<file path="src/rtl/fetch_unit.sv">
// fetch_unit: PC + instruction register to decode (clk, rst, instr_addr/instr ROM port, ir/ir_pc/ir_valid/ir_ready decode port, redirect/redirect_pc, halt/halted)
module fetch_unit #(
  parameter int ADDR_W = 2,
  parameter int INSTR_W = 15,
  parameter logic [ADDR_W-1:0] RESET_PC = '0
) (
  input  logic               clk,
  input  logic               rst,
  output logic [ADDR_W-1:0]  instr_addr,
  input  logic [INSTR_W-1:0] instr,
  output logic [INSTR_W-1:0] ir,
  output logic [ADDR_W-1:0]  ir_pc,
  output logic               ir_valid,
  input  logic               ir_ready,
  input  logic               redirect,
  input  logic [ADDR_W-1:0]  redirect_pc,
  input  logic               halt,
  output logic               halted
);
  localparam logic [1:0] IDLE = 2'd0, RUN = 2'd1, HALT = 2'd2;
  logic [1:0] state, state_n;
  logic [ADDR_W-1:0] pc, pc_n;
  logic run, load, valid_n;
  always_comb begin
    run = state == RUN;
    load = run && !redirect && !halt && (!ir_valid || ir_ready);
    state_n = state == IDLE ? RUN : (run && halt) ? HALT : state;
    pc_n = (run && redirect) ? redirect_pc : load ? pc + ADDR_W'(1) : pc;
    valid_n = (run && redirect) ? 1'b0 : load ? 1'b1 : ir_valid && !ir_ready;
  end
  always_ff @(posedge clk or posedge rst) begin
    if (rst) begin
      state <= IDLE;
      pc <= RESET_PC;
      ir <= '0;
      ir_pc <= '0;
      ir_valid <= 1'b0;
    end else begin
      state <= state_n;
      pc <= pc_n;
      ir_valid <= valid_n;
      if (load) begin
        ir <= instr;
        ir_pc <= pc;
      end
    end
  end
  assign instr_addr = pc;
  assign halted = state == HALT;
endmodule

</file>
<file path="config.mk">
export PLATFORM = asap7
export DESIGN_NAME = fetch_unit
export DESIGN_NICKNAME = d
export VERILOG_FILES = /design/src/rtl/fetch_unit.sv
export SDC_FILE = /design/constraint.sdc
export NUM_CORES = 1
export LEC_CHECK = 0
export BUFFER_PORTS_ARGS = -buffer_cell BUFx2_ASAP7_75t_R
export CAP_MARGIN = 20
export CORE_MARGIN = 1
export CORE_UTILIZATION = 40
export CORNER = TC
export CTS_BUF_LIST = BUFx4_ASAP7_75t_R
export DETAILED_ROUTE_END_ITERATION = 12
export GPL_ROUTABILITY_DRIVEN = 0
export GPL_TIMING_DRIVEN = 0
export PLACE_DENSITY = 0.69
export RECOVER_POWER = 25
export SYNTH_ARGS = -nofsm -noshare
export SYNTH_HDL_FRONTEND = slang
export SYNTH_SLANG_ARGS = --single-unit
</file>
<file path="constraint.sdc">
# times in ps, capacitances in fF
create_clock -name clk -period 260 [get_ports clk]
set_input_delay 26 -clock clk [delete_from_list [all_inputs] [get_ports clk]]
set_output_delay 26 -clock clk [all_outputs]
set_load 1 [all_outputs]
</file>
<file path="asap7_excerpts/config.mk">
# Some lines of asap7/config.mk
# A value set with ?= is a default, which the design's own settings replace.
export DONT_USE_CELLS          = *x1p*_ASAP7* *xp*_ASAP7*
export DONT_USE_CELLS          += SDF* ICG*
export IO_PLACER_H             ?= M4
export IO_PLACER_V             ?= M5
export PLACE_DENSITY ?= 0.60
export MIN_ROUTING_LAYER       ?= M2
export MIN_CLK_ROUTING_LAYER   ?= M4
export MAX_ROUTING_LAYER       ?= M7
</file>
<file path="asap7_excerpts/tech.lef">
# Some lines of asap7/lef/asap7_tech_1x_201209.lef
LAYER M2
  TYPE ROUTING ;
  DIRECTION HORIZONTAL ;
  WIDTH 0.018 ;
  PITCH 0.045 0.036 ;
END M2
LAYER M3
  TYPE ROUTING ;
  DIRECTION VERTICAL ;
  PITCH 0.036 ;
  WIDTH 0.018 ;
END M3
LAYER M4
  TYPE ROUTING ;
  DIRECTION HORIZONTAL ;
  PITCH 0.048 ;
  WIDTH 0.024 ;
END M4
LAYER M5
  TYPE ROUTING ;
  DIRECTION VERTICAL ;
  PITCH 0.048 ;
  WIDTH 0.024 ;
END M5
LAYER M6
  TYPE ROUTING ;
  DIRECTION HORIZONTAL ;
  PITCH 0.064 ;
  WIDTH 0.032 ;
END M6
LAYER M7
  TYPE ROUTING ;
  DIRECTION VERTICAL ;
  PITCH 0.064 ;
  WIDTH 0.032 ;
  TYPE ROUTING ;
  DIRECTION VERTICAL ;
END M7
# Some lines of asap7/lef/asap7sc7p5t_28_R_1x_220121a.lef
SITE asap7sc7p5t
  CLASS CORE ;
  SIZE 0.054 BY 0.270 ;
END asap7sc7p5t
</file>
<file path="asap7_excerpts/setRC.tcl">
# Some lines of asap7/setRC.tcl
# Resistance in kohm and capacitance in fF, per um of wire. Final timing uses extracted values instead.
set_layer_rc -layer M2 -resistance 4.62311E-02 -capacitance 1.84542E-01
set_layer_rc -layer M3 -resistance 3.63251E-02 -capacitance 1.53955E-01
set_layer_rc -layer M4 -resistance 2.03083E-02 -capacitance 1.89434E-01
set_layer_rc -layer M5 -resistance 1.93005E-02 -capacitance 1.71593E-01
set_layer_rc -layer M6 -resistance 1.18619E-02 -capacitance 1.76146E-01
set_layer_rc -layer M7 -resistance 1.25311E-02 -capacitance 1.47030E-01
set_wire_rc -signal -resistance 3.23151E-02 -capacitance 1.73323E-01
set_wire_rc -clock -resistance 5.13971E-02 -capacitance 1.44549E-01
</file>
<file path="asap7_excerpts/cells.lib">
/* Excerpt of the cell library that the flow read, with its values unchanged. It holds, for a
   selection of cell families, the type with the most total area after synthesis of run 1. It also
   covers part of the worst setup path after synthesis of run 1. Delay tables are given for some
   arcs of that path, cut to the rows and columns near its slews and loads. Where several tables fit
   an arc's edges, the slowest sets its delay; tables that set no delay on this path are left out.
   Further tables are examples, with their first few index points only. Units and nominal
   conditions, the same in each file, are given once. Other cells, attributes and tables are
   omitted. */
/* asap7/lib/NLDM/asap7sc7p5t_INVBUF_RVT_TT_nldm_220122.lib.gz */
library (asap7sc7p5t_INVBUF_RVT_TT_nldm_211120) {
  delay_model : table_lookup;
  capacitive_load_unit (1,ff);
  leakage_power_unit : "1pW";
  time_unit : "1ps";
  voltage_unit : "1V";
  nom_temperature : 25;
  nom_voltage : 0.7;
  operating_conditions (PVT_0P7V_25C) {
    process : 1;
    temperature : 25;
    voltage : 0.7;
  }
  lu_table_template (delay_template_7x7_x1) {
    variable_1 : input_net_transition;
    variable_2 : total_output_net_capacitance;
  }
  cell (BUFx6f_ASAP7_75t_R) {
    area : 0.1458;
    leakage_power () {
      value : 409.272;
    }
    pin (Y) {
      direction : output;
      function : "A";
      max_capacitance : 184.32;
      timing () {
        related_pin : "A";
        timing_sense : positive_unate;
        timing_type : combinational;
        cell_fall (delay_template_7x7_x1) {
          index_1 ("5, 10, 20, 40");
          index_2 ("2.88, 5.76, 11.52");
          values ( \
            "15.8558, 18.1043, 21.8641", \
            "17.6858, 19.9362, 23.7036", \
            "21.2604, 23.4789, 27.2467", \
            "27.2737, 29.6023, 33.501" \
          );
        }
      }
    }
    pin (A) {
      direction : input;
      capacitance : 1.20287;
      rise_capacitance : 1.20169;
      fall_capacitance : 1.20287;
    }
  }
  cell (INVx1_ASAP7_75t_R) {
    area : 0.04374;
    leakage_power () {
      value : 51.1588;
    }
    pin (Y) {
      direction : output;
      function : "!A";
      max_capacitance : 46.08;
    }
    pin (A) {
      direction : input;
      capacitance : 0.619928;
      rise_capacitance : 0.619928;
      fall_capacitance : 0.619647;
    }
  }
}
/* asap7/lib/NLDM/asap7sc7p5t_OA_RVT_TT_nldm_211120.lib.gz */
library (asap7sc7p5t_OA_RVT_TT_nldm_211120) {
  lu_table_template (delay_template_7x7_x1) {
    variable_1 : input_net_transition;
    variable_2 : total_output_net_capacitance;
  }
  cell (OA21x2_ASAP7_75t_R) {
    area : 0.10206;
    leakage_power () {
      value : 177.822;
    }
    pin (Y) {
      direction : output;
      function : "(A1 * B) + (A2 * B)";
      max_capacitance : 92.16;
      timing () {
        related_pin : "B";
        timing_sense : positive_unate;
        timing_type : combinational;
        when : "(A1 * !A2)";
        cell_rise (delay_template_7x7_x1) {
          index_1 ("5, 10, 20");
          index_2 ("1.44, 2.88, 5.76");
          values ( \
            "21.7928, 25.4705, 31.8497", \
            "22.9436, 26.6196, 33.0126", \
            "25.2324, 28.9025, 35.2839" \
          );
        }
      }
    }
    pin (A1) {
      direction : input;
      capacitance : 0.554684;
      rise_capacitance : 0.547145;
      fall_capacitance : 0.554684;
    }
    pin (A2) {
      direction : input;
      capacitance : 0.584891;
      rise_capacitance : 0.583924;
      fall_capacitance : 0.584891;
    }
    pin (B) {
      direction : input;
      capacitance : 0.572654;
      rise_capacitance : 0.572654;
      fall_capacitance : 0.565111;
    }
  }
}
/* asap7/lib/NLDM/asap7sc7p5t_SEQ_RVT_TT_nldm_220123.lib */
library (asap7sc7p5t_SEQ_RVT_TT_nldm_220123) {
  lu_table_template (delay_template_7x7) {
    variable_1 : input_net_transition;
    variable_2 : total_output_net_capacitance;
  }
  power_lut_template (passive_power_template_7x1) {
    variable_1 : input_transition_time;
  }
  cell (DFFASRHQNx1_ASAP7_75t_R) {
    area : 0.37908;
    leakage_power () {
      value : 288.555;
    }
    pin (QN) {
      direction : output;
      function : "IQN";
      max_capacitance : 46.08;
      timing () {
        related_pin : "CLK";
        timing_sense : non_unate;
        timing_type : rising_edge;
        cell_rise (delay_template_7x7) {
          index_1 ("5, 10, 20");
          index_2 ("1.44, 2.88");
          values ( \
            "56.4726, 65.0016", \
            "58.1956, 66.7304", \
            "61.5683, 70.0939" \
          );
        }
      }
    }
    pin (CLK) {
      direction : input;
      capacitance : 0.462899;
      rise_capacitance : 0.462899;
      fall_capacitance : 0.461096;
      internal_power () {
        when : "(!D * !RESETN * !SETN * !QN)";
        rise_power (passive_power_template_7x1) {
          index_1 ("5, 10, 20");
          values ( \
            "0.267014, 0.264108, 0.259228" \
          );
        }
      }
    }
    pin (D) {
      direction : input;
      capacitance : 0.561679;
      rise_capacitance : 0.561679;
      fall_capacitance : 0.558755;
    }
    pin (RESETN) {
      direction : input;
      capacitance : 0.73979;
      rise_capacitance : 0.73979;
      fall_capacitance : 0.737324;
    }
    pin (SETN) {
      direction : input;
      capacitance : 1.07945;
      rise_capacitance : 1.07724;
      fall_capacitance : 1.07945;
    }
    ff (IQN,IQNN) {
      clear : "!SETN";
      clocked_on : "CLK";
      next_state : "!D";
      preset : "!RESETN";
    }
  }
}
/* asap7/lib/NLDM/asap7sc7p5t_SIMPLE_RVT_TT_nldm_211120.lib.gz */
library (asap7sc7p5t_SIMPLE_RVT_TT_nldm_211120) {
  lu_table_template (delay_template_7x7_x1) {
    variable_1 : input_net_transition;
    variable_2 : total_output_net_capacitance;
  }
  cell (NAND2x1_ASAP7_75t_R) {
    area : 0.08748;
    leakage_power () {
      value : 91.2355;
    }
    pin (Y) {
      direction : output;
      function : "(!A) + (!B)";
      max_capacitance : 46.08;
      timing () {
        related_pin : "B";
        timing_sense : negative_unate;
        timing_type : combinational;
        cell_rise (delay_template_7x7_x1) {
          index_1 ("10, 20");
          index_2 ("0.72, 1.44, 2.88");
          values ( \
            "10.162, 13.1686, 19.0423", \
            "13.3084, 16.7799, 22.6515" \
          );
        }
      }
    }
    pin (A) {
      direction : input;
      capacitance : 0.990183;
      rise_capacitance : 0.990183;
      fall_capacitance : 0.953971;
    }
    pin (B) {
      direction : input;
      capacitance : 0.990331;
      rise_capacitance : 0.988843;
      fall_capacitance : 0.990331;
    }
  }
  cell (NOR2x1_ASAP7_75t_R) {
    area : 0.08748;
    pin (Y) {
      direction : output;
      function : "(!A * !B)";
      max_capacitance : 46.08;
      timing () {
        related_pin : "A";
        timing_sense : negative_unate;
        timing_type : combinational;
        cell_fall (delay_template_7x7_x1) {
          index_1 ("20, 40");
          index_2 ("0.72, 1.44, 2.88");
          values ( \
            "13.661, 16.4268, 21.2972", \
            "18.1092, 21.9899, 28.065" \
          );
        }
      }
    }
    pin (A) {
      direction : input;
      capacitance : 1.00136;
      rise_capacitance : 0.963743;
      fall_capacitance : 1.00136;
    }
    pin (B) {
      direction : input;
      capacitance : 1.01718;
      rise_capacitance : 1.01718;
      fall_capacitance : 1.01471;
    }
  }
  cell (OR5x1_ASAP7_75t_R) {
    area : 0.11664;
    pin (Y) {
      direction : output;
      function : "(A) + (B) + (C) + (D) + (E)";
      max_capacitance : 46.08;
      timing () {
        related_pin : "E";
        timing_sense : positive_unate;
        timing_type : combinational;
        cell_fall (delay_template_7x7_x1) {
          index_1 ("5, 10, 20, 40");
          index_2 ("0.72, 1.44, 2.88, 5.76");
          values ( \
            "45.4282, 49.9858, 57.2298, 69.0952", \
            "46.5301, 51.051, 58.3369, 70.1981", \
            "48.4148, 52.9409, 60.2208, 72.0801", \
            "51.6454, 56.1852, 63.4548, 75.3126" \
          );
        }
      }
    }
    pin (A) {
      direction : input;
      capacitance : 0.516661;
      rise_capacitance : 0.516661;
      fall_capacitance : 0.515297;
    }
    pin (B) {
      direction : input;
      capacitance : 0.469667;
      rise_capacitance : 0.458156;
      fall_capacitance : 0.469667;
    }
    pin (C) {
      direction : input;
      capacitance : 0.468006;
      rise_capacitance : 0.456165;
      fall_capacitance : 0.468006;
    }
    pin (D) {
      direction : input;
      capacitance : 0.468636;
      rise_capacitance : 0.457041;
      fall_capacitance : 0.468636;
    }
    pin (E) {
      direction : input;
      capacitance : 0.505944;
      rise_capacitance : 0.493509;
      fall_capacitance : 0.505944;
    }
  }
}
</file>
== Cells and area after synthesis of run 1, for the excerpt's cell types ==
{| class="wikitable"
|+ Cells by type
! cell type !! count !! area (um^2)
|-
| DFFASRHQNx1 || 22 || 8.340
|-
| OA21x2 || 16 || 1.633
|-
| NAND2x1 || 17 || 1.487
|-
| INVx1 || 25 || 1.094
|-
| BUFx6f || 2 || 0.292
|-
| NOR2x1 || 3 || 0.262
|-
| OR5x1 || 1 || 0.117
|-
| other types (10) || 17 || 1.531
|-
| total || 103 || 14.755
|}

== Slew, load and delay along the worst setup path after synthesis of run 1 ==
OpenSTA, ideal clock, no wires.

* Kind: register -> register
* Clock arrival at the launching flip-flop: 0.0 ps

{| class="wikitable"
|+ Arc by arc
! cell type !! timing arc !! edge in and out !! input slew (ps) !! fanout !! load (fF) !! arc delay (ps) !! arrival at the output (ps)
|-
| DFFASRHQNx1 || CLK to QN || rise to rise || 0.0 || 3 || 2.08 || 58.5 || 58.5
|-
| NOR2x1 || A to Y || rise to fall || 32.1 || 1 || 0.51 || 15.3 || 73.9
|-
| OR5x1 || E to Y || fall to fall || 14.5 || 2 || 1.74 || 53.4 || 127.3
|-
| BUFx6f || A to Y || fall to fall || 23.8 || 10 || 8.23 || 26.3 || 153.5
|-
| BUFx6f || A to Y || fall to fall || 14.3 || 10 || 9.90 || 24.2 || 177.7
|-
| NAND2x1 || B to Y || fall to rise || 16.0 || 1 || 0.57 || 11.4 || 189.1
|-
| OA21x2 || B to Y || rise to rise || 16.9 || 1 || 0.56 || 22.3 || 211.4
|}

* Data arrival time: 211.4 ps
* Required time: 241.1 ps
* Path slack: 29.8 ps

==> impl_metrics.py, run 1 <==
metrics = {
    "clock_network": {
        "cts_buffers": 3,
        "htreeDepth": 1,
        "cts_sinks": 22,
        "clock-root-buffer": "BUFx4",
        "cts_tree": "done",
        "insertion_delay_ps": 53,
        "post-cts-setup-buffers": 0,
        "cts_buffer_depth": 2,
        "clk_pin_slew_worst_paths_ps": 25,
        "postCtsResizedCells": 0,
    },
    "setup_path": {
        "crit_slowest_cell": "DFFASRHQNx1",
        "critical_path.endpoint_type": "register",
        "arrival_ps": 285,
        "critPathMaxFanout": 10,
        "path_cells": "NOR2x1 -> OR5x1 -> BUFx6f -> BUFx6f -> NAND2x1 -> OA21x2",
        "cp-start-kind": "register",
        "crit_type": "reg -> reg",
        "slowest_delay_ps": 69,
        "critPathBufInv": 2,
        "critPathMostFrequentCell": "BUFx6f",
        "worst-endpoint-required_ps": 297,
        "critPathTopFamily": "simple AND/OR/NAND/NOR gates",
    },
    "synth": {
        "synth.distinct_cells": 17,
        "postSynthCellCount": 103,
        "synth_top_area_cell": "DFFASRHQNx1",
        "synth.area.top_cells": "DFFASRHQNx1 57%, OA21x2 11%, NAND2x1 10%, INVx1 7.4%, BUFx6f 2.0%",
        "ys_seq_area_share_pct": 56.52,
        "synth-main-ff-cell": "DFFASRHQNx1",
        "syn_area_sq_um": 14.76,
        "synth_seq_cells": 22,
        "synth.most_common_cell": "INVx1",
        "synth.top_cell.area_share_pct": 56.52,
        "async_flop_share_pct": 100.0,
        "synthTopCellsByCount": "25 x INVx1, 22 x DFFASRHQNx1, 17 x NAND2x1",
        "yosysWarnings": 1,
        "syn_avg_cell_area_sq_um": 0.1433,
    },
    "sta": {
        "fin_skew_ps": 2.978,
        "max_freq_mhz": 4045,
        "period_share_pct": 95.08,
        "tns_ps": 0,
        "slew_viol_final": 0,
        "hold_viol": 0,
        "holdWs_ps": 2.147,
        "setup_viol": 0,
        "relSlewSlack_pct": 42.74,
        "layout_min_cycle_time_ps": 247.2,
        "tightest_slew_ps": 183.2,
        "rsz0062_at_grt": "false",
    },
    "drt": {
        "routedWlPerCell_um": 1.325,
        "wirelength_um": 306,
        "drc": 0,
        "viasPerCell": 5.069,
        "drtIter0Drc": 14,
        "vias": 1171,
        "first_pass_iters": 2,
        "antenna_left": 0,
    },
    "place": {
        "post-dp-hpwl_um": 231.3,
        "port_buffers": 42,
    },
    "die": {
        "coreArea_sq_um": 35.60,
        "io_pins": 43,
        "rows": 22,
        "fp.dieW_um": 8.073,
        "dieArea_sq_um": 65.17,
        "start_util_pct": 41.44,
        "die_h_um": 8.073,
    },
    "finish": {
        "layout-drive-gt1-share_pct": 47.06,
        "syn2layout_area_growth_pct": 46.64,
        "num_antenna_cells": 0,
        "finalNetCount": 210,
        "num-fill-cells": 201,
    },
    "global_routing": {
        "grt_pass1_wl_um": 510,
        "first_global_vias": 1211,
        "grtUsageTotal_pct": 6.041,
        "grt_max_degree": 23,
        "overflow": 0,
    },
    "power_and_ir_drop": {
        "leakagePower_nw": 16.18,
        "vdd_ir_drop_max_uv": 3739,
        "power_density_nw_per_um2": 11290,
    },
    "job": {
        "drv_cap": 0,
    },
    "min_path": {
        "hp-class": "in -> reg",
    },
    "run_status": {
        "status": "complete, no violations",
    },
}
==> worst register-to-register path, stage by stage, from the launching register on <==
cell and delay [ps]:
DFFASRHQNx1 69, NOR2x1 17, OR5x1 54, BUFx6f 27
BUFx6f 26, NAND2x1 16, OA21x2 23
==> final cells by class <==
cell class | instances | area, sq um | area share [%]
flip-flops and latches | 22 | 8.340 | 38.54
multi-input cells | 51 | 4.841 | 22.37
repair buffers | 59 | 4.301 | 19.88
well taps | 44 | 1.283 | 5.930
inverters | 25 | 1.094 | 5.054
tie cells | 22 | 0.9623 | 4.447
plain buffers | 4 | 0.4374 | 2.022
clock buffers | 3 | 0.3062 | 1.415
clock inverters | 1 | 0.07290 | 0.3369
==> routing by layer <==
metal / global-route usage, % / share of wire (%) / wire, um / up-vias
M1: - / - / - / 456
M2: 12.27 / 36 / 111 / 621
M3: 12.09 / 48 / 147 / 70
M4: 2.203 / 8.2 / 25 / 24
M5: 3.173 / 6.9 / 21 / 0
M6: 0 / 0 / 0 / 0
M7: 0 / 0 / 0 / -
==> flip-flops by register name (all words and copies together), names as in the netlist <==
register	cells
ir	15
instr_addr	2
ir_pc	2
state	2
ir_valid	1
==> report_power, final <==
group	switching, mW	internal (mW)	leakage (nW)
clock network	0.0323	0.0226	0.435
registers	0.0120	0.109	4.27
logic	0.0281	0.0402	11.5
total	0.0724	0.172	16.2
==> logic make-up (layout without fill, tap and decap cells) <==
kind of cell	Yosys count	in the layout	synth area share, %
AOI/OAI and AO/OA	21	21	14.82
buffers and inverters	29	92	10.38
DFF	22	22	56.52
other	1	22	0.2964
and+or+nand+nor	30	30	17.98
==> stage by stage <==
| step | utilization (%) | total power, mW | worst slack, ps | area, sq um | std cells |
|---|---|---|---|---|---|
| detailed placement | 56.22 | 0.1885 | 17.97 | 20.02 | 210 |
| floorplan | - | 0.1616 | 29.79 | 15.67 | 124 |
| CTS | 60.77 | 0.2455 | 13.76 | 21.64 | 231 |
| global route | 60.77 | 0.2522 | 4.382 | 21.64 | 231 |
| finish | 60.77 | 0.2443 | 12.79 | 21.64 | 231 |
| global placement | 56.22 | 0.1870 | 20.78 | 20.02 | 210 |
==> cells in the final DEF (no fill, tap or decap), drive strengths merged <==
| cell | synthesis | final |
|---|---|---|
| AOI21 | 2 | 2 |
| OR3 | 3 | 3 |
| OR2 | 2 | 2 |
| OA211 | 1 | 1 |
| OA21 | 16 | 16 |
| DFFASRHQN | 22 | 22 |
| OR5 | 1 | 1 |
| AND3 | 2 | 2 |
| AO32 | 1 | 1 |
| NOR2 | 3 | 3 |
| BUF | 4 | 66 |
| AND2 | 2 | 2 |
| AO21 | 1 | 1 |
| TIEHI | 1 | 22 |
| INV | 25 | 26 |
| NAND2 | 17 | 17 |
==> timing repair <==
action	CTS	global route
endpoints found under the setup margin	0	0
hold buffers	17	0
hold endpoints to repair	17	0
==> path summary, 6_finish.rpt <==
kind / from / endpoint / slack [ps] / cells past startpoint
max: ir_valid / ir[12] / 13 / 6
min: redirect / ir_valid / 2 / 3
max reg2reg: ir_valid / ir[12] / 13 / 6
min reg2reg: ir_pc[0] / ir_pc[0] / 58 / 1
max in group asynchronous: rst / state[1] / 214 / 2
min in group asynchronous: rst / ir[13] / 12 / 2
No activity file was read; power rests on OpenSTA's default activity.
==> run 2: changes to the inputs <==
CORE_UTILIZATION = 45   (was 40)
MAX_ROUTING_LAYER = M5   (was not set)
PLACE_DENSITY = 0.76   (was 0.69)
==> impl_metrics.py, run 2 (synthesis gave the netlist of run 1 again) <==
metrics = {
    "run_status": {
        "status": "complete, no violations",
    },
    "sta": {
        "fin_skew_ps": 2.794,
        "hold_viol": 0,
        "max_freq_mhz": 4032,
        "slew_viol_final": 0,
        "rsz0062_at_grt": "false",
        "relSlewSlack_pct": 43.74,
        "layout_min_cycle_time_ps": 248.0,
        "setup_viol": 0,
        "tns_ps": 0,
        "holdWs_ps": 4.582,
        "tightest_slew_ps": 180.0,
        "period_share_pct": 95.39,
    },
    "drt": {
        "drc": 0,
        "wl_m2_um": 102,
        "routedWlPerCell_um": 1.286,
        "first_pass_iters": 2,
        "vias": 1129,
        "wl_m4_um": 27,
        "top_layer_used": "M5",
        "wl_m3_um": 137,
        "antenna_left": 0,
        "viasPerCell": 4.974,
        "drtIter0Drc": 4,
        "wirelength_um": 292,
    },
    "setup_path": {
        "path_cells": "NOR2x1 -> OR5x1 -> BUFx6f -> BUFx6f -> NAND2x1 -> OA21x2",
        "timing.rr.start": "ir_valid",
        "critPathMaxFanout": 10,
        "rrSetupSlack_ps": 12,
        "critical_path.endpoint_type": "register",
        "crit_slowest_cell": "DFFASRHQNx1",
        "cp-start-kind": "register",
        "r2r-end": "ir[9]",
        "startpoint": "ir_valid",
        "critPathMostFrequentCell": "BUFx6f",
        "r2r_cells": 6,
        "critPathCapture": "ir[9]",
        "arrival_ps": 284,
        "crit_type": "reg -> reg",
        "worst-endpoint-required_ps": 296,
        "slowest_delay_ps": 68,
    },
    "die": {
        "dieArea_sq_um": 59.69,
        "start_util_pct": 48.19,
        "fp.dieW_um": 7.726,
        "coreArea_sq_um": 30.62,
        "die_h_um": 7.726,
        "io_pins": 43,
        "rows": 20,
    },
    "place": {
        "post-dp-hpwl_um": 215.1,
        "port_buffers": 42,
    },
    "global_routing": {
        "grt_pass1_wl_um": 491,
        "grt_max_degree": 23,
        "grtUsageTotal_pct": 8.303,
        "first_global_vias": 1219,
        "overflow": 0,
    },
    "power_and_ir_drop": {
        "leakagePower_nw": 16.16,
        "power_density_nw_per_um2": 11210,
        "vdd_ir_drop_max_uv": 7398,
    },
    "finish": {
        "layout_commonest_cell": "BUFx2",
        "num-fill-cells": 161,
        "num_antenna_cells": 0,
        "syn2layout_area_growth_pct": 45.75,
        "layout-drive-gt1-share_pct": 47.06,
        "largest_register_ffs": 15,
        "layout_common_cells": "61 x BUFx2, 25 x INVx1, 22 x DFFASRHQNx1, 22 x TIEHIx1, 17 x NAND2x1",
        "largest_register": "ir",
        "finalNetCount": 210,
    },
    "job": {
        "drv_cap": 0,
    },
    "min_path": {
        "hp-class": "in -> reg",
    },
    "clock_network": {
        "insertion_delay_ps": 52,
        "cts_buffers": 3,
        "cts_sinks": 22,
        "clock-root-buffer": "BUFx4",
        "clk_pin_slew_worst_paths_ps": 23,
        "htreeDepth": 1,
        "cts_tree": "done",
        "postCtsResizedCells": 0,
        "cts_buffer_depth": 2,
    },
}
run 2: per-layer routing:
layer | up-vias | GRT usage, %
M1 | 456 | -
M4 | 29 | 3.013
M5 | 0 | 3.505
M3 | 68 | 12.78
M7 | - | -
M2 | 576 | 12.11
M6 | 0 | -
run 2: worst min-delay path by stage:
stage / start / to / depth (start not counted)
final: redirect / ir_valid / 3
after global routing: redirect / ir_valid / 3
after detailed placement: halt / state[0] / 2
after CTS: redirect / ir_valid / 3
after global placement: halt / state[0] / 2
after floorplan: halt / state[0] / 1
run 2: critical path, delay by kind of cell, from the launching register on:
family / cells / cell delay, ps
AOI/OAI and AO/OA: 1 / 23
and+or+nand+nor: 3 / 85
DFF: 1 / 68
buffers and inverters: 2 / 53
run 2: final cells by class:
class | count | area, sq um | area share [%]
Timing Repair Buffer | 59 | 4.301 | 20.00
Clock buffer | 3 | 0.3062 | 1.424
Tie cell | 22 | 0.9623 | 4.475
Buffer | 4 | 0.4374 | 2.034
Multi-Input combinational cell | 51 | 4.841 | 22.51
Tap cell | 40 | 1.166 | 5.424
Clock inverter | 1 | 0.05832 | 0.2712
Sequential cell | 22 | 8.340 | 38.78
Inverter | 25 | 1.094 | 5.085
run 2: timing repair:
| action | 4_1_cts | 5_1_grt |
|---|---|---|
| setup buffers | 0 | 0 |
| hold buffers | 17 | 0 |
| hold endpoints to repair | 17 | 0 |
run 2: power breakdown:
part / switching (mW) / leakage [nW] / total, mW / internal [mW]
sequential: 0.0118 / 4.27 / 0.121 / 0.109
clock: 0.0297 / 0.409 / 0.0517 / 0.0220
combinational: 0.0282 / 11.5 / 0.0684 / 0.0402
run 2: through the flow:
step | cells | cell area [sq um] | setup slack [ps] | total power [mW] | utilization, %
after floorplan | 124 | 15.67 | 29.79 | 0.1616 | -
after global placement | 206 | 19.90 | 20.39 | 0.1867 | 65.00
after detailed placement | 206 | 19.90 | 18.53 | 0.1880 | 65.00
after CTS | 227 | 21.51 | 11.59 | 0.2423 | 70.24
after global routing | 227 | 21.51 | 4.010 | 0.2496 | 70.24
final | 227 | 21.51 | 12.00 | 0.2411 | 70.24
